File: config.mk
export PLATFORM = asap7
export DESIGN_NAME = body_bias_sequencer
export DESIGN_NICKNAME = d
export VERILOG_FILES = /design/src/rtl/body_bias_sequencer.sv
export SDC_FILE = /design/constraint.sdc
export NUM_CORES = 1
export LEC_CHECK = 0
export BUFFER_PORTS_ARGS = -buffer_cell BUFx3_ASAP7_75t_R
export CORE_UTILIZATION = 40
export CORNER = WC
export DETAILED_ROUTE_END_ITERATION = 8
export GPL_TIMING_DRIVEN = 0
export SYNTH_ARGS = -nofsm -noshare
export SYNTH_HDL_FRONTEND = slang
export SYNTH_SLANG_ARGS = --single-unit
File: constraint.sdc
# times in ps, capacitances in fF
create_clock -name clk -period 490 [get_ports clk]
set_input_delay 73.5 -clock clk [delete_from_list [all_inputs] [get_ports clk]]
set_output_delay 73.5 -clock clk [all_outputs]
set_load 3 [all_outputs]
File: src/rtl/body_bias_sequencer.sv
// rtl/body_bias_sequencer.sv - body-bias handshake sequencer between fast and low-leakage modes
// Optional BB_ACK_TIMEOUT_EN: bounds the bias_ack wait and traps into a sticky ERROR state.
module body_bias_sequencer #(
  parameter int IDLE_THRESH   = 16,
  parameter int SETTLE_CYCLES = 4,
  parameter int ACK_TIMEOUT   = 64
) (
  input  logic        clk,
  input  logic        rst,
  input  logic        req_valid,
  input  logic        dp_busy,
  input  logic        force_fast,
  input  logic        bias_ack,
  output logic        dp_ready,
  output logic        bias_req,
  output logic        bias_mode,
  output logic        lowleak_active,
  output logic [2:0]  state_o,
  output logic [15:0] sleep_cnt,
  output logic        err_timeout
);

  typedef enum logic [2:0] {
    ACTIVE       = 3'd0,
    ENTER_REQ    = 3'd1,
    ENTER_SETTLE = 3'd2,
    LOWLEAK      = 3'd3,
    EXIT_REQ     = 3'd4,
    EXIT_SETTLE  = 3'd5,
    ERROR        = 3'd6
  } state_e;

`ifdef BB_ACK_TIMEOUT_EN
  localparam logic TIMEOUT_EN = 1'b1;
`else
  localparam logic TIMEOUT_EN = 1'b0;
`endif

  state_e      state_q, state_d;
  logic [15:0] idle_cnt_q, idle_cnt_d;
  logic [7:0]  settle_cnt_q, settle_cnt_d;
  logic [15:0] ack_cnt_q, ack_cnt_d;
  logic        wake_pend_q, wake_pend_d;
  logic [15:0] sleep_cnt_q, sleep_cnt_d;
  logic        err_timeout_q, err_timeout_d;
  logic        dp_ready_q, dp_ready_d;
  logic        bias_req_q, bias_req_d;
  logic        bias_mode_q, bias_mode_d;
  logic        lowleak_q, lowleak_d;

  logic idle, wake, settle_done, ack_expired;

  assign idle        = !req_valid && !dp_busy && !force_fast;
  assign wake        = req_valid || force_fast;
  assign settle_done = (settle_cnt_q == 8'(SETTLE_CYCLES - 1));
  assign ack_expired = TIMEOUT_EN && (ack_cnt_q == 16'(ACK_TIMEOUT - 1));

  // Counters default to zero so each one clears on entry to the state that uses it.
  always_comb begin
    state_d      = state_q;
    idle_cnt_d   = '0;
    settle_cnt_d = '0;
    ack_cnt_d    = '0;
    wake_pend_d  = wake_pend_q;
    sleep_cnt_d  = sleep_cnt_q;
    case (state_q)
      ACTIVE: begin
        if (idle) begin
          if (idle_cnt_q == 16'(IDLE_THRESH - 1)) state_d = ENTER_REQ;
          else idle_cnt_d = idle_cnt_q + 16'd1;
        end
      end
      ENTER_REQ, EXIT_REQ: begin
        if (state_q == ENTER_REQ && wake) wake_pend_d = 1'b1;
        if (bias_ack) state_d = (state_q == ENTER_REQ) ? ENTER_SETTLE : EXIT_SETTLE;
        else if (ack_expired) state_d = ERROR;
        else ack_cnt_d = ack_cnt_q + 16'd1;
      end
      ENTER_SETTLE, EXIT_SETTLE: begin
        if (state_q == ENTER_SETTLE && wake) wake_pend_d = 1'b1;
        if (settle_done) begin
          if (state_q == ENTER_SETTLE) begin
            state_d     = LOWLEAK;
            sleep_cnt_d = sleep_cnt_q + 16'd1;
          end else begin
            state_d = ACTIVE;
          end
        end else begin
          settle_cnt_d = settle_cnt_q + 8'd1;
        end
      end
      LOWLEAK: begin
        if (wake || wake_pend_q) begin
          state_d     = EXIT_REQ;
          wake_pend_d = 1'b0;
        end
      end
      default: state_d = state_q;
    endcase

    dp_ready_d    = (state_d == ACTIVE) || (state_d == ERROR);
    bias_req_d    = (state_d == ENTER_REQ) || (state_d == EXIT_REQ);
    bias_mode_d   = (state_d == ENTER_REQ) || (state_d == ENTER_SETTLE) || (state_d == LOWLEAK);
    lowleak_d     = (state_d == LOWLEAK);
    err_timeout_d = err_timeout_q || (TIMEOUT_EN && (state_d == ERROR));
  end

  always_ff @(posedge clk) begin
    if (rst) begin
      state_q       <= ACTIVE;
      idle_cnt_q    <= '0;
      settle_cnt_q  <= '0;
      ack_cnt_q     <= '0;
      wake_pend_q   <= 1'b0;
      sleep_cnt_q   <= '0;
      err_timeout_q <= 1'b0;
      dp_ready_q    <= 1'b1;
      bias_req_q    <= 1'b0;
      bias_mode_q   <= 1'b0;
      lowleak_q     <= 1'b0;
    end else begin
      state_q       <= state_d;
      idle_cnt_q    <= idle_cnt_d;
      settle_cnt_q  <= settle_cnt_d;
      ack_cnt_q     <= ack_cnt_d;
      wake_pend_q   <= wake_pend_d;
      sleep_cnt_q   <= sleep_cnt_d;
      err_timeout_q <= err_timeout_d;
      dp_ready_q    <= dp_ready_d;
      bias_req_q    <= bias_req_d;
      bias_mode_q   <= bias_mode_d;
      lowleak_q     <= lowleak_d;
    end
  end

  assign dp_ready       = dp_ready_q;
  assign bias_req       = bias_req_q;
  assign bias_mode      = bias_mode_q;
  assign lowleak_active = lowleak_q;
  assign state_o        = state_q;
  assign sleep_cnt      = sleep_cnt_q;
  assign err_timeout    = err_timeout_q;

endmodule
File: asap7_excerpts/config.mk
# From asap7/config.mk (excerpt)
# A value set with ?= is a default, which the design's own settings replace.
export DONT_USE_CELLS          = *x1p*_ASAP7* *xp*_ASAP7*
export DONT_USE_CELLS          += SDF* ICG*
export IO_PLACER_H             ?= M4
export IO_PLACER_V             ?= M5
export MIN_ROUTING_LAYER       ?= M2
export MIN_CLK_ROUTING_LAYER   ?= M4
export MAX_ROUTING_LAYER       ?= M7
File: asap7_excerpts/tech.lef
# From asap7/lef/asap7_tech_1x_201209.lef (excerpt)
LAYER M2
  TYPE ROUTING ;
  DIRECTION HORIZONTAL ;
  WIDTH 0.018 ;
  PITCH 0.045 0.036 ;
END M2
LAYER M3
  TYPE ROUTING ;
  DIRECTION VERTICAL ;
  PITCH 0.036 ;
  WIDTH 0.018 ;
END M3
LAYER M4
  TYPE ROUTING ;
  DIRECTION HORIZONTAL ;
  PITCH 0.048 ;
  WIDTH 0.024 ;
END M4
LAYER M5
  TYPE ROUTING ;
  DIRECTION VERTICAL ;
  PITCH 0.048 ;
  WIDTH 0.024 ;
END M5
LAYER M6
  TYPE ROUTING ;
  DIRECTION HORIZONTAL ;
  PITCH 0.064 ;
  WIDTH 0.032 ;
END M6
LAYER M7
  TYPE ROUTING ;
  DIRECTION VERTICAL ;
  PITCH 0.064 ;
  WIDTH 0.032 ;
  TYPE ROUTING ;
  DIRECTION VERTICAL ;
END M7
# From asap7/lef/asap7sc7p5t_28_R_1x_220121a.lef (excerpt)
SITE asap7sc7p5t
  CLASS CORE ;
  SIZE 0.054 BY 0.270 ;
END asap7sc7p5t
File: asap7_excerpts/setRC.tcl
# From asap7/setRC.tcl (excerpt)
# Resistance in kohm and capacitance in fF, per um of wire. Final timing uses extracted values instead.
set_layer_rc -layer M2 -resistance 4.62311E-02 -capacitance 1.84542E-01
set_layer_rc -layer M3 -resistance 3.63251E-02 -capacitance 1.53955E-01
set_layer_rc -layer M4 -resistance 2.03083E-02 -capacitance 1.89434E-01
set_layer_rc -layer M5 -resistance 1.93005E-02 -capacitance 1.71593E-01
set_layer_rc -layer M6 -resistance 1.18619E-02 -capacitance 1.76146E-01
set_layer_rc -layer M7 -resistance 1.25311E-02 -capacitance 1.47030E-01
set_wire_rc -signal -resistance 3.23151E-02 -capacitance 1.73323E-01
set_wire_rc -clock -resistance 5.13971E-02 -capacitance 1.44549E-01
File: asap7_excerpts/cells.lib
/* Excerpt of the cell library that the flow read, with its values unchanged. Cells: for some kinds
   of gate, the type with the most instances after synthesis of the first run. Some cells of the
   worst setup path after layout of the first run are included. Some of that path's arcs have their
   delay table, with only the index points near the path's slews and loads. Of an arc's conditions,
   only those that set its delay on the path are kept. Further tables are examples, with their first
   few index points only. Units and nominal conditions, the same in each file, are given once. Other
   cells, attributes and tables are omitted. */
/* asap7/lib/NLDM/asap7sc7p5t_INVBUF_RVT_SS_nldm_220122.lib.gz */
library (asap7sc7p5t_INVBUF_RVT_SS_nldm_211120) {
  delay_model : table_lookup;
  capacitive_load_unit (1,ff);
  leakage_power_unit : "1pW";
  time_unit : "1ps";
  voltage_unit : "1V";
  input_threshold_pct_fall : 50;
  input_threshold_pct_rise : 50;
  nom_temperature : 100;
  nom_voltage : 0.63;
  output_threshold_pct_fall : 50;
  output_threshold_pct_rise : 50;
  slew_lower_threshold_pct_fall : 10;
  slew_lower_threshold_pct_rise : 10;
  slew_upper_threshold_pct_fall : 90;
  slew_upper_threshold_pct_rise : 90;
  operating_conditions (PVT_0P63V_100C) {
    process : 1;
    temperature : 100;
    voltage : 0.63;
  }
  lu_table_template (delay_template_7x7_x1) {
    variable_1 : input_net_transition;
    variable_2 : total_output_net_capacitance;
  }
  cell (BUFx6f_ASAP7_75t_R) {
    area : 0.1458;
    pin (Y) {
      direction : output;
      function : "A";
      timing () {
        related_pin : "A";
        timing_sense : positive_unate;
        timing_type : combinational;
        cell_rise (delay_template_7x7_x1) {
          index_1 ("20, 40, 80");
          index_2 ("2.88, 5.76");
          values ( \
            "26.0903, 29.8465", \
            "32.6793, 36.4116", \
            "41.9632, 45.89" \
          );
        }
      }
    }
    pin (A) {
      direction : input;
      capacitance : 1.11924;
    }
  }
  cell (INVx1_ASAP7_75t_R) {
    area : 0.04374;
    leakage_power () {
      value : 707.158;
    }
    pin (Y) {
      direction : output;
      function : "!A";
    }
    pin (A) {
      direction : input;
      capacitance : 0.578766;
    }
  }
  cell (INVx3_ASAP7_75t_R) {
    area : 0.0729;
    pin (Y) {
      direction : output;
      function : "!A";
      timing () {
        related_pin : "A";
        timing_sense : negative_unate;
        timing_type : combinational;
        cell_fall (delay_template_7x7_x1) {
          index_1 ("10, 20, 40");
          index_2 ("5.76, 11.52");
          values ( \
            "15.5199, 24.868", \
            "19.3142, 28.6378", \
            "26.2252, 36.3408" \
          );
        }
      }
    }
    pin (A) {
      direction : input;
      capacitance : 1.64217;
    }
  }
}
/* asap7/lib/NLDM/asap7sc7p5t_SEQ_RVT_SS_nldm_220123.lib */
library (asap7sc7p5t_SEQ_RVT_SS_nldm_220123) {
  lu_table_template (delay_template_7x7) {
    variable_1 : input_net_transition;
    variable_2 : total_output_net_capacitance;
  }
  power_lut_template (passive_power_template_7x1) {
    variable_1 : input_transition_time;
  }
  cell (DFFHQNx1_ASAP7_75t_R) {
    area : 0.2916;
    leakage_power () {
      value : 3148.24;
    }
    pin (QN) {
      direction : output;
      function : "IQN";
      timing () {
        related_pin : "CLK";
        timing_sense : non_unate;
        timing_type : rising_edge;
        cell_rise (delay_template_7x7) {
          index_1 ("40, 80");
          index_2 ("0.72, 1.44");
          values ( \
            "81.1795, 88.81", \
            "91.51, 99.1698" \
          );
        }
      }
    }
    pin (CLK) {
      direction : input;
      capacitance : 0.446638;
      internal_power () {
        when : "(!D * !QN)";
        fall_power (passive_power_template_7x1) {
          index_1 ("5, 10");
          values ( \
            "0.451302, 0.449199" \
          );
        }
      }
    }
    pin (D) {
      direction : input;
      capacitance : 0.524726;
    }
    ff (IQN,IQNN) {
      clocked_on : "CLK";
      next_state : "!D";
    }
  }
}
/* asap7/lib/NLDM/asap7sc7p5t_SIMPLE_RVT_SS_nldm_211120.lib.gz */
library (asap7sc7p5t_SIMPLE_RVT_SS_nldm_211120) {
  lu_table_template (delay_template_7x7_x1) {
    variable_1 : input_net_transition;
    variable_2 : total_output_net_capacitance;
  }
  power_lut_template (power_template_7x7_x1) {
    variable_1 : input_transition_time;
    variable_2 : total_output_net_capacitance;
  }
  cell (AND2x2_ASAP7_75t_R) {
    area : 0.08748;
    pin (Y) {
      direction : output;
      function : "(A * B)";
      timing () {
        related_pin : "B";
        timing_sense : positive_unate;
        timing_type : combinational;
        cell_rise (delay_template_7x7_x1) {
          index_1 ("10, 20");
          index_2 ("1.44, 2.88, 5.76");
          values ( \
            "29.6422, 35.3243, 45.3045", \
            "32.8624, 38.5289, 48.544" \
          );
        }
      }
    }
    pin (A) {
      direction : input;
      capacitance : 0.447496;
    }
    pin (B) {
      direction : input;
      capacitance : 0.490388;
    }
  }
  cell (AND3x1_ASAP7_75t_R) {
    area : 0.08748;
    leakage_power () {
      value : 1507.8;
    }
    pin (Y) {
      direction : output;
      function : "(A * B * C)";
      internal_power () {
        related_pin : "C";
        rise_power (power_template_7x7_x1) {
          index_1 ("5, 10, 20");
          index_2 ("0.72, 1.44");
          values ( \
            "0.080771, 0.0837725", \
            "0.0788434, 0.0817782", \
            "0.0761583, 0.0789073" \
          );
        }
      }
    }
    pin (A) {
      direction : input;
      capacitance : 0.548668;
    }
    pin (B) {
      direction : input;
      capacitance : 0.511133;
    }
    pin (C) {
      direction : input;
      capacitance : 0.510343;
    }
  }
  cell (NAND2x1_ASAP7_75t_R) {
    area : 0.08748;
    leakage_power () {
      value : 1019.9;
    }
    pin (Y) {
      direction : output;
      function : "(!A) + (!B)";
    }
    pin (A) {
      direction : input;
      capacitance : 0.924899;
    }
    pin (B) {
      direction : input;
      capacitance : 0.924444;
    }
  }
  cell (OR3x1_ASAP7_75t_R) {
    area : 0.08748;
    leakage_power () {
      value : 1201.74;
    }
    pin (Y) {
      direction : output;
      function : "(A) + (B) + (C)";
    }
    pin (A) {
      direction : input;
      capacitance : 0.549179;
    }
    pin (B) {
      direction : input;
      capacitance : 0.510903;
    }
    pin (C) {
      direction : input;
      capacitance : 0.511424;
    }
  }
  cell (OR4x1_ASAP7_75t_R) {
    area : 0.10206;
    pin (Y) {
      direction : output;
      function : "(A) + (B) + (C) + (D)";
      timing () {
        related_pin : "C";
        timing_sense : positive_unate;
        timing_type : combinational;
        cell_fall (delay_template_7x7_x1) {
          index_1 ("10, 20, 40");
          index_2 ("1.44, 2.88");
          values ( \
            "63.1459, 73.2411", \
            "65.0076, 75.1061", \
            "68.4598, 78.5703" \
          );
        }
      }
    }
    pin (A) {
      direction : input;
      capacitance : 0.553988;
    }
    pin (B) {
      direction : input;
      capacitance : 0.50988;
    }
    pin (C) {
      direction : input;
      capacitance : 0.505853;
    }
    pin (D) {
      direction : input;
      capacitance : 0.524946;
    }
  }
  cell (OR5x1_ASAP7_75t_R) {
    area : 0.11664;
    pin (Y) {
      direction : output;
      function : "(A) + (B) + (C) + (D) + (E)";
      timing () {
        related_pin : "C";
        timing_sense : positive_unate;
        timing_type : combinational;
        cell_fall (delay_template_7x7_x1) {
          index_1 ("10, 20, 40");
          index_2 ("0.72, 1.44");
          values ( \
            "68.2751, 75.3588", \
            "70.1291, 77.1945", \
            "73.5133, 80.5999" \
          );
        }
      }
    }
    pin (A) {
      direction : input;
      capacitance : 0.483058;
    }
    pin (B) {
      direction : input;
      capacitance : 0.434739;
    }
    pin (C) {
      direction : input;
      capacitance : 0.433194;
    }
    pin (D) {
      direction : input;
      capacitance : 0.434474;
    }
    pin (E) {
      direction : input;
      capacitance : 0.47167;
    }
  }
  cell (XNOR2x2_ASAP7_75t_R) {
    area : 0.16038;
    pin (Y) {
      direction : output;
      function : "(A * B) + (!A * !B)";
      timing () {
        related_pin : "B";
        timing_sense : negative_unate;
        timing_type : combinational;
        when : "!A";
        cell_rise (delay_template_7x7_x1) {
          index_1 ("20, 40, 80");
          index_2 ("1.44, 2.88, 5.76");
          values ( \
            "46.7809, 52.0103, 61.6559", \
            "52.4053, 57.6436, 67.4198", \
            "60.2124, 65.4359, 75.0696" \
          );
        }
      }
    }
    pin (A) {
      direction : input;
      capacitance : 0.902191;
    }
    pin (B) {
      direction : input;
      capacitance : 0.858791;
    }
  }
}
Word level (Yosys, flattened, before mapping) --
Index checks and enable logic that the tools add are counted.
Cells by class: add/subtract/negate cells 3, $mul 0, divide/modulo/power cells 0, $lt $le $gt $ge 0, equal/unequal tests 15, shift operators 0, multiplexer cells 12, bitwise gates (word level) 3, reductions and logical operators 22
Operators with widths (number):
- 16-bit by 1-bit adder with 16-bit output (second input constant) | 2
- 3-bit two-way mux | 6
- 16-bit by 4-bit == test with 1-bit output (second input constant) | 1
- 3-bit by 2-bit == test with 1-bit output (second input constant) | 4
- 3-bit == test (second input constant) | 4
- 3-bit case mux with 4 select lines | 1
- 8-bit by 1-bit adder with 8-bit output (second input constant) | 1
- 8-bit by 2-bit == test with 1-bit output (second input constant) | 1
- 3-bit by 1-bit == test with 1-bit output (second input constant) | 2
- 3-bit zero test | 2
- 1-bit logical OR | 6
- 2-bit inequality test (second input constant) | 3
- 1-bit logical AND | 4
- 4-bit AND reduction | 1
- 2-bit OR reduction | 2
- 4-bit OR reduction | 1
- 1-bit zero test | 3
- 1-bit two-way mux | 3
- 1-bit inverter | 3
- 1-bit case mux with 3 select lines | 1
- 3-bit AND reduction | 1
- 3-bit nonzero test | 1
- 3-bit OR reduction | 1
- 2-bit two-way mux | 1
Storage, ports and cells: flip-flop bits (word level) 48, bits in latches 0, RAM bits 0, memory bits (read-only) 0, input bits 6, output and inout port bits 24, word-level logic and storage cells 64, memories kept 0

Longest topological paths before layout --
Gate-level depths: netlist of the first run.
depth after elaboration 8, depth in mapped cells 8, gate-level depth less buffers 6

Worst setup path before layout of the first run --
Ideal clock, no wire load.
kind register to register, from register idle_cnt_q[3], to register idle_cnt_q[15], setup time 27.7 ps, arrival time 499.1 ps, data required time 462.3 ps, path slack -36.7 ps, cell stages (with the launch flop) 7, buffers on the path 0, period minus slack after synthesis 526.7 ps, path through DFFHQNx1 OR5x2 OR4x2 OR4x2 OR3x1 XOR2x2 AND2x4
On the way: word-level cells in the longest chain between the ends 2, elaborated cells between the ends (all ways) 3, classes of those cells 1 x add/sub; 1 x eq/ne; 1 x reduce/logical
Ends and longest elaborated chain:
- from (decl) | RTL line 40 | logic [15:0] idle_cnt_q, idle_cnt_d;
- from (signal assigned) | RTL line 123 | idle_cnt_q <= idle_cnt_d;
- branches (longest 2 deep; another with 16-bit by 1-bit adder with 16-bit output)
Several ways; the timed one is not identified. A chain may end at the register's enable or synchronous reset.

Worst setup path after layout of the first run --
from register state_q[2] (netlist: state_o[2]), to register sleep_cnt_q[12] (netlist: sleep_cnt[12])
On the way: word-level cells in the longest chain between the ends 3, elaborated cells between the ends (all ways) 4, classes of those cells 2 x eq/ne; 2 x reduce/logical
Ends and longest elaborated chain:
- from (decl) | RTL line 39 | state_e state_q, state_d;
- from (signal assigned) | RTL line 122 | state_q <= state_d;
- 3-bit by 2-bit == test with 1-bit output or 3-bit == test (tied branches) | RTL line 66, 82
- 2-bit OR reduction | RTL line 66 | case (state_q)
- 3-bit AND reduction (no source line) *
- to (signal assigned) | RTL line 127 | sleep_cnt_q <= sleep_cnt_d;
- to (decl) | RTL line 44 | logic [15:0] sleep_cnt_q, sleep_cnt_d;
Mark *: on every way between the ends. The rest lies on a longest branch, timed or not.

Use of the excerpt's cells after synthesis of the first run --
Instances and area:
- DFFHQNx1 | number 48, area of all instances 13.997 µm²
- AND3x1 | number 28, area of all instances 2.449 µm²
- INVx1 | number 27, area of all instances 1.181 µm²
- AND2x2 | number 18, area of all instances 1.575 µm²
- NAND2x1 | number 16, area of all instances 1.400 µm²
- OR3x1 | number 14, area of all instances 1.225 µm²
- XNOR2x2 | number 7, area of all instances 1.123 µm²
- OR4x1 | number 7, area of all instances 0.714 µm²
- OR5x1 | number 4, area of all instances 0.467 µm²
- BUFx6f | number 1, area of all instances 0.146 µm²
- INVx3 | number 1, area of all instances 0.073 µm²
- types not in the excerpt (21) | number 77, area of all instances 8.281 µm²
- all cells | number 248, area of all instances 32.630 µm²

Worst setup path after layout of the first run, arc by arc --
With extracted wires. A load is pins plus wire; the timer also models wire resistance, so a delay can differ from the table's value at that load.
Launch: kind register to register, clock arrival at the launching flip-flop 84.3 ps
Arc by arc:
- DFFHQNx1 | timing arc CLK -> QN, transitions rise -> rise, input wire delay 0.0 ps, slew at the input 69.5 ps, fanout 1, load capacitance 1.20 fF, arc delay 93.9 ps
- BUFx6f | timing arc A -> Y, transitions rise -> rise, input wire delay 0.1 ps, slew at the input 35.0 ps, fanout 2, load capacitance 2.45 fF, arc delay 30.4 ps
- INVx3 | timing arc A -> Y, transitions rise -> fall, input wire delay 0.2 ps, slew at the input 12.8 ps, fanout 9, load capacitance 6.44 fF, arc delay 17.5 ps
- OR5x1 | timing arc C -> Y, transitions fall -> fall, input wire delay 0.2 ps, slew at the input 25.3 ps, fanout 2, load capacitance 1.24 fF, arc delay 76.1 ps
- OR4x1 | timing arc C -> Y, transitions fall -> fall, input wire delay 0.1 ps, slew at the input 32.0 ps, fanout 4, load capacitance 2.60 fF, arc delay 75.0 ps
- OR5x1 | timing arc E -> Y, transitions fall -> fall, input wire delay 0.5 ps, slew at the input 43.0 ps, fanout 3, load capacitance 2.19 fF, arc delay 90.0 ps
- XNOR2x2 | timing arc B -> Y, transitions fall -> rise, input wire delay 0.2 ps, slew at the input 43.0 ps, fanout 1, load capacitance 0.76 fF, arc delay 50.5 ps
- AND2x2 | timing arc B -> Y, transitions rise -> rise, input wire delay 0.1 ps, slew at the input 15.1 ps, fanout 1, load capacitance 0.57 fF, arc delay 27.8 ps
End of the path: arrival time 547.0 ps, data required time 554.9 ps, path slack 8.0 ps

==> results_dict.tcl, run 1 <==
set metrics [dict create \
    worstPathRequired_ps 555 \
    drc 0 \
    arrival_ps 547 \
    grt_pass1_vias 2028 \
    r2r_setup_slack_ps 8 \
    maxSlewHeadroom_pct 71.86 \
    timing.fmax_mhz 2074 \
    clkPwrFrac_pct 31.6 \
    fp.coreArea_um2 79.87 \
    grt_start_max_net_pins 15 \
    num_vias 2114 \
    yosys.area.top_type_share_pct 42.90 \
    min_from "rst" \
    rows 33 \
    synth-async-reset-ratio_pct 0 \
    rsz0062_at_grt "true" \
    numPortBuffers 27 \
    start_util_pct 40.85 \
    whs_ps 12.77 \
    detail-route-antenna-nets 0 \
    htree_num_levels 2 \
    internal_power_mw 0.1069 \
    pwr-share-seq_pct 65.6 \
    clkSinkCount 48 \
    clk_latency_ps 84 \
    synthTopCellsByArea "DFFHQNx1 (43%), AND3x1 (7.5%), AND2x2 (4.8%)" \
    clk_path_buf_depth 2 \
    synth_nets 254 \
    leakage_nw 570.3 \
    netlist_instances 248 \
    drt_iter0_markers 22 \
    combinationalPowerShare_pct 2.8 \
    cts_root_buf "BUFx2" \
    wirelength_um 506 \
    grtUsageTotal_pct 5.324 \
    ioPinCount 30 \
    cts_buffers 5 \
    synthFlopType "DFFHQNx1" \
    powerDensity_nw_per_um2 3570 \
    hold_end "sleep_cnt[9]" \
    slew_violations 0 \
    routed_via_density 5.792 \
    hold_viol 0 \
    startpoint_type "register" \
    grt_pass1_wl_um 872 \
    gp_congestion 0.4971 \
    num-nets-final 304 \
    dp_hpwl_um 364.6 \
    die_w_um 11.03 \
    grt_overflow 0 \
    final_layout_size_suffix_gt1_share_pct 38.46 \
    worst_pin_slew_ps 90.03 \
    power_mw 0.1385 \
    switching_share_pct 22.42 \
    outcome "finished clean" \
    clkTransAtPathRegs_ps 70 \
    power.switching_mw 0.03106 \
    hold_class "primary input to register" \
    endpoint_kind "register" \
    synth_area_um2 32.63 \
    period_share_pct 98.38 \
    yosysWarnings 1 \
    synth_seq_area_share_pct 42.90 \
    synth_seq_cells 48 \
    period_needed_ps 482.0 \
    criticalPathCategory "register to register" \
    die_h_um 11.03 \
    skew_ps 9.407 \
    design.die.area_um2 121.7 \
    drt_first_pass_iters 2 \
    worstReg2RegEnd "sleep_cnt[12]" \
    synth_cell_types 32 \
    r2r.worst_path.cells 7 \
    r2r_start "state_o[2]" \
    min_path_cells 2 \
    syn_to_final_growth_pct 18.90 \
    wl_per_cell_um 1.386 \
    setup_viol 0 \
    crit_fanout 9 \
    cts_tree "done" \
    syn_area_per_cell_um2 0.1316 \
    ctsHoldBuffers 0 \
    startpoint "state_o[2]" \
    diodes 0 \
    max-vdd-ir-drop_mv 1.103 \
    max_cap_violations 0 \
    synth_area_leader_cell "DFFHQNx1" \
]
Yosys cell counts, types with 3 or more instances:
cell and number:
AND2x2 18, AND3x1 28, AND4x1 5, AO21x1 5
BUFx2 9, DFFHQNx1 48, INVx1 27, NAND2x1 16
NOR2x1 9, OA211x2 3, OA21x2 4, OAI21x1 13
OR2x2 7, OR3x1 14, OR4x1 7, OR5x1 4
XNOR2x2 7, XOR2x2 6
placed cells by master, fill, tap and decap left out, types with 5 or more instances in the layout:
cell / n
AND3x1: 28
NAND2x1: 16
AND4x1: 5
BUFx3: 27
OAI21x1: 13
BUFx2: 30
DFFHQNx1: 48
NOR2x1: 9
XNOR2x2: 7
XOR2x2: 6
OR3x1: 14
INVx1: 27
AO21x1: 5
OR4x1: 7
AND2x2: 18
OR2x2: 7
power groups by stage:
stage          logic (mW)  clock network [mW]  registers (mW)
2_1_floorplan     0.00264                   0          0.0948
3_3_place_gp      0.00380                   0          0.0948
3_5_place_dp      0.00380                   0          0.0948
4_1_cts           0.00395              0.0448          0.0909
5_1_grt           0.00412              0.0478          0.0910
6_report          0.00391              0.0437          0.0909
through the flow:
stage	TNS, ps	worst slack [ps]	cells	cell area [um^2]	utilization, %
after detailed placement	-52.50	-42.61	341	36.92	46.22
after CTS	0	0.08543	360	38.39	48.07
after global placement	-52.55	-44.71	341	36.92	46.22
after global routing	-5.345	-3.814	365	38.80	48.58
after floorplan	-28.46	-28.46	248	32.63	-
final	0	7.951	365	38.80	48.58
registers in the layout, summed over array words and instances, names as in the netlist:
| register | cells |
|---|---|
| lowleak_active | 1 |
| sleep_cnt | 16 |
| bias_mode | 1 |
| settle_cnt_q | 8 |
| bias_req | 1 |
| dp_ready | 1 |
| state_o | 3 |
| wake_pend_q | 1 |
| idle_cnt_q | 16 |
final cells by class:
| class | count | area (um^2) |
|---|---|---|
| clock buffers | 7 | 0.5978 |
| repair buffers | 43 | 3.528 |
| flip-flops and latches | 48 | 14.00 |
| tie cells | 1 | 0.04374 |
| multi-input cells | 159 | 16.36 |
| well taps | 66 | 1.925 |
| inverters | 29 | 1.327 |
| plain buffers | 11 | 0.9477 |
| clock inverters | 1 | 0.07290 |
| fillers | 453 | 41.07 |
worst max path at each step:
stage,to,slack (ps)
after global routing,sleep_cnt[12],-4
after floorplan,idle_cnt_q[15],-28
after CTS,sleep_cnt[12],0.09
after detailed placement,idle_cnt_q[15],-43
final,sleep_cnt[12],8
after global placement,idle_cnt_q[15],-45
cells by family after synthesis:
family / count (synthesis) / synth area share (%)
and+or+nand+nor: 116 / 33.11
AOI/OAI and AO/OA: 30 / 10.63
buffers and inverters: 40 / 6.836
xor gates and xnor gates: 13 / 6.390
DFF: 48 / 42.90
other: 1 / 0.1340
worst max-delay path, stage by stage, from the launching register on:
cell	delay, ps
DFFHQNx1	94
BUFx6f	30
INVx3	18
OR5x1	76
OR4x1	75
OR5x1	90
XNOR2x2	50
AND2x2	28
metal layers:
layer,GRT usage [%],wire (um),vias to the layer above
M4,1.807,30,17
M7,0,0,-
M1,-,-,929
M2,12.04,225,1097
M6,0,0,0
M3,10.69,241,71
M5,1.331,9,0
repair_timing:
| item | CTS | global route |
|---|---|---|
| endpoints found under the setup margin | 6 | 5 |
| resized for setup | 0 | 2 |
| pin swaps | 4 | 4 |
| setup buffers | 11 | 5 |
No activity file was read; power rests on OpenSTA's default activity.
==> inputs of run 2 (changes only) <==
Settings changed: CELL_PAD_IN_SITES_DETAIL_PLACEMENT from default to 0, CELL_PAD_IN_SITES_GLOBAL_PLACEMENT from default to 2, CORE_UTILIZATION 40 to 34, PLACE_DENSITY_LB_ADDON from default to 0.1.
==> run 2 against run 1 <==
Power is 14% higher. Maximum frequency fell by 0.73%. First-iteration DRC count grew 59%. Sequential power hardly changed. Flip-flop and latch count unchanged. Via count rose by 0.90%. Critical path depth fell by 1. Cell count rose by 1.6%. Utilization fell by 5.6 points. Critical endpoint is now idle_cnt_q[15].
==> results_dict.tcl, run 2 (synthesis gave the netlist of run 1 again) <==
set metrics [dict create \
    skew_ps 9.095 \
    detail-route-antenna-nets 0 \
    criticalPathCategory "register to register" \
    regArea_um2 14.00 \
    grt_pass1_vias 2034 \
    clkTransAtPathRegs_ps 73 \
    grtUsageTotal_pct 4.952 \
    cts_root_buf "BUFx2" \
    syn_to_final_growth_pct 21.09 \
    final_layout_size_suffix_gt1_share_pct 38.87 \
    switching_share_pct 20.83 \
    multi_input_area_um2 16.36 \
    clk_path_buf_depth 2 \
    worstPathRequired_ps 557 \
    maxSlewHeadroom_pct 71.68 \
    wl_per_cell_um 1.485 \
    grt_overflow 0 \
    num-nets-final 306 \
    grt_start_max_net_pins 16 \
    ioPinCount 30 \
    pwr-share-seq_pct 57.8 \
    max-vdd-ir-drop_mv 1.782 \
    place_inst 345 \
    routed_via_density 5.749 \
    grt_pass1_wl_um 900 \
    ctsHoldBuffers 0 \
    num_vias 2133 \
    hold_viol 0 \
    crit_fanout 4 \
    final_common_cell "DFFHQNx1" \
    design.die.area_um2 139.1 \
    finalSetupTns_ps 0 \
    hold_class "primary input to register" \
    die_w_um 11.80 \
    cts_tree "done" \
    startpoint_type "register" \
    timing.fmax_mhz 2059 \
    internal_power_mw 0.1240 \
    power.switching_mw 0.03278 \
    fp.coreArea_um2 91.85 \
    slew_violations 0 \
    endpoint_kind "register" \
    setup_viol 0 \
    htree_num_levels 2 \
    max_cap_violations 0 \
    worst_pin_slew_ps 90.64 \
    rsz0062_at_grt "true" \
    die_h_um 11.80 \
    drc 0 \
    fill_cells 516 \
    drt_iter0_markers 35 \
    combinationalPowerShare_pct 2.5 \
    clkSinkCount 48 \
    wirelength_um 551 \
    numPortBuffers 27 \
    rows 35 \
    arrival_ps 553 \
    leakage_nw 588.6 \
    diodes 0 \
    clkPwrFrac_pct 39.7 \
    start_util_pct 35.52 \
    mostFrequentLayoutCells "DFFHQNx1 (48), BUFx2 (32), AND3x1 (28), INVx1 (27), BUFx3 (27)" \
    whs_ps 10.36 \
    period_share_pct 99.10 \
    powerDensity_nw_per_um2 3982 \
    cts_buffers 5 \
    period_needed_ps 485.6 \
    dp_hpwl_um 391.5 \
    final_cells 371 \
    outcome "finished clean" \
    gp_congestion 0.5189 \
    drt_first_pass_iters 2 \
    power_mw 0.1574 \
    clk_latency_ps 86 \
]
## run 2: cell types whose count changed in the layout (fill, tap and decap cells not counted), sizes merged
cell / delta
BUF: +2
## run 2: power by group through the flow
stage          logic [mW]  clock network [mW]  registers [mW]
2_1_floorplan     0.00264                   0          0.0948
3_3_place_gp      0.00386                   0          0.0948
3_5_place_dp      0.00385                   0          0.0948
4_1_cts           0.00400              0.0642          0.0910
5_1_grt           0.00417              0.0666          0.0911
6_report          0.00395              0.0625          0.0909
## run 2: worst max-delay path, stage by stage, from the launching register on
cell and delay (ps):
DFFHQNx1 93, OR5x2 90, OR4x2 73, OR4x2 76
OR3x1 55, XOR2x2 53, AND2x4 26
## run 2: metal layers
layer | wire length, um | share of wire, % | global-route usage (%) | vias up
M3 | 261 | 47 | 10.06 | 51
M5 | 18 | 3.3 | 1.564 | 0
M7 | 0 | 0 | 0 | -
M1 | - | - | - | 933
M4 | 31 | 5.6 | 1.773 | 19
M2 | 239 | 43 | 10.73 | 1130
M6 | 0 | 0 | 0 | 0
## run 2: final timing paths
kind	startpoint	end	slack, ps	cells past startpoint
max reg2reg	idle_cnt_q[2]	idle_cnt_q[15]	4	6
max	idle_cnt_q[2]	idle_cnt_q[15]	4	6
min reg2reg	sleep_cnt[15]	sleep_cnt[15]	99	2
min	rst	sleep_cnt[9]	10	2
## run 2: through the flow
stage               util [%]  worst slack (ps)  cell area (um^2)
floorplan                  -            -28.46             32.63
global placement       40.32            -46.51             37.03
detailed placement     40.32            -45.41             37.03
CTS                    42.48             2.088             39.02
global route           43.02            -8.145             39.51
finish                 43.02             4.406             39.51
## run 2: repair_timing
action / 4_1_cts / 5_1_grt
cloned: 0 / 0
setup buffers: 12 / 6
pin swaps: 4 / 6
resized for setup: 1 / 4
setup endpoints to repair: 7 / 3
## run 2: final cells by class
type | count | share of cell area, %
Clock inverter | 1 | 0.1845
Tap cell | 70 | 5.166
Buffer | 11 | 2.399
Multi-Input combinational cell | 159 | 41.40
Inverter | 29 | 3.469
Sequential cell | 48 | 35.42
Timing Repair Buffer | 45 | 9.299
Tie cell | 1 | 0.1107
Clock buffer | 7 | 2.546
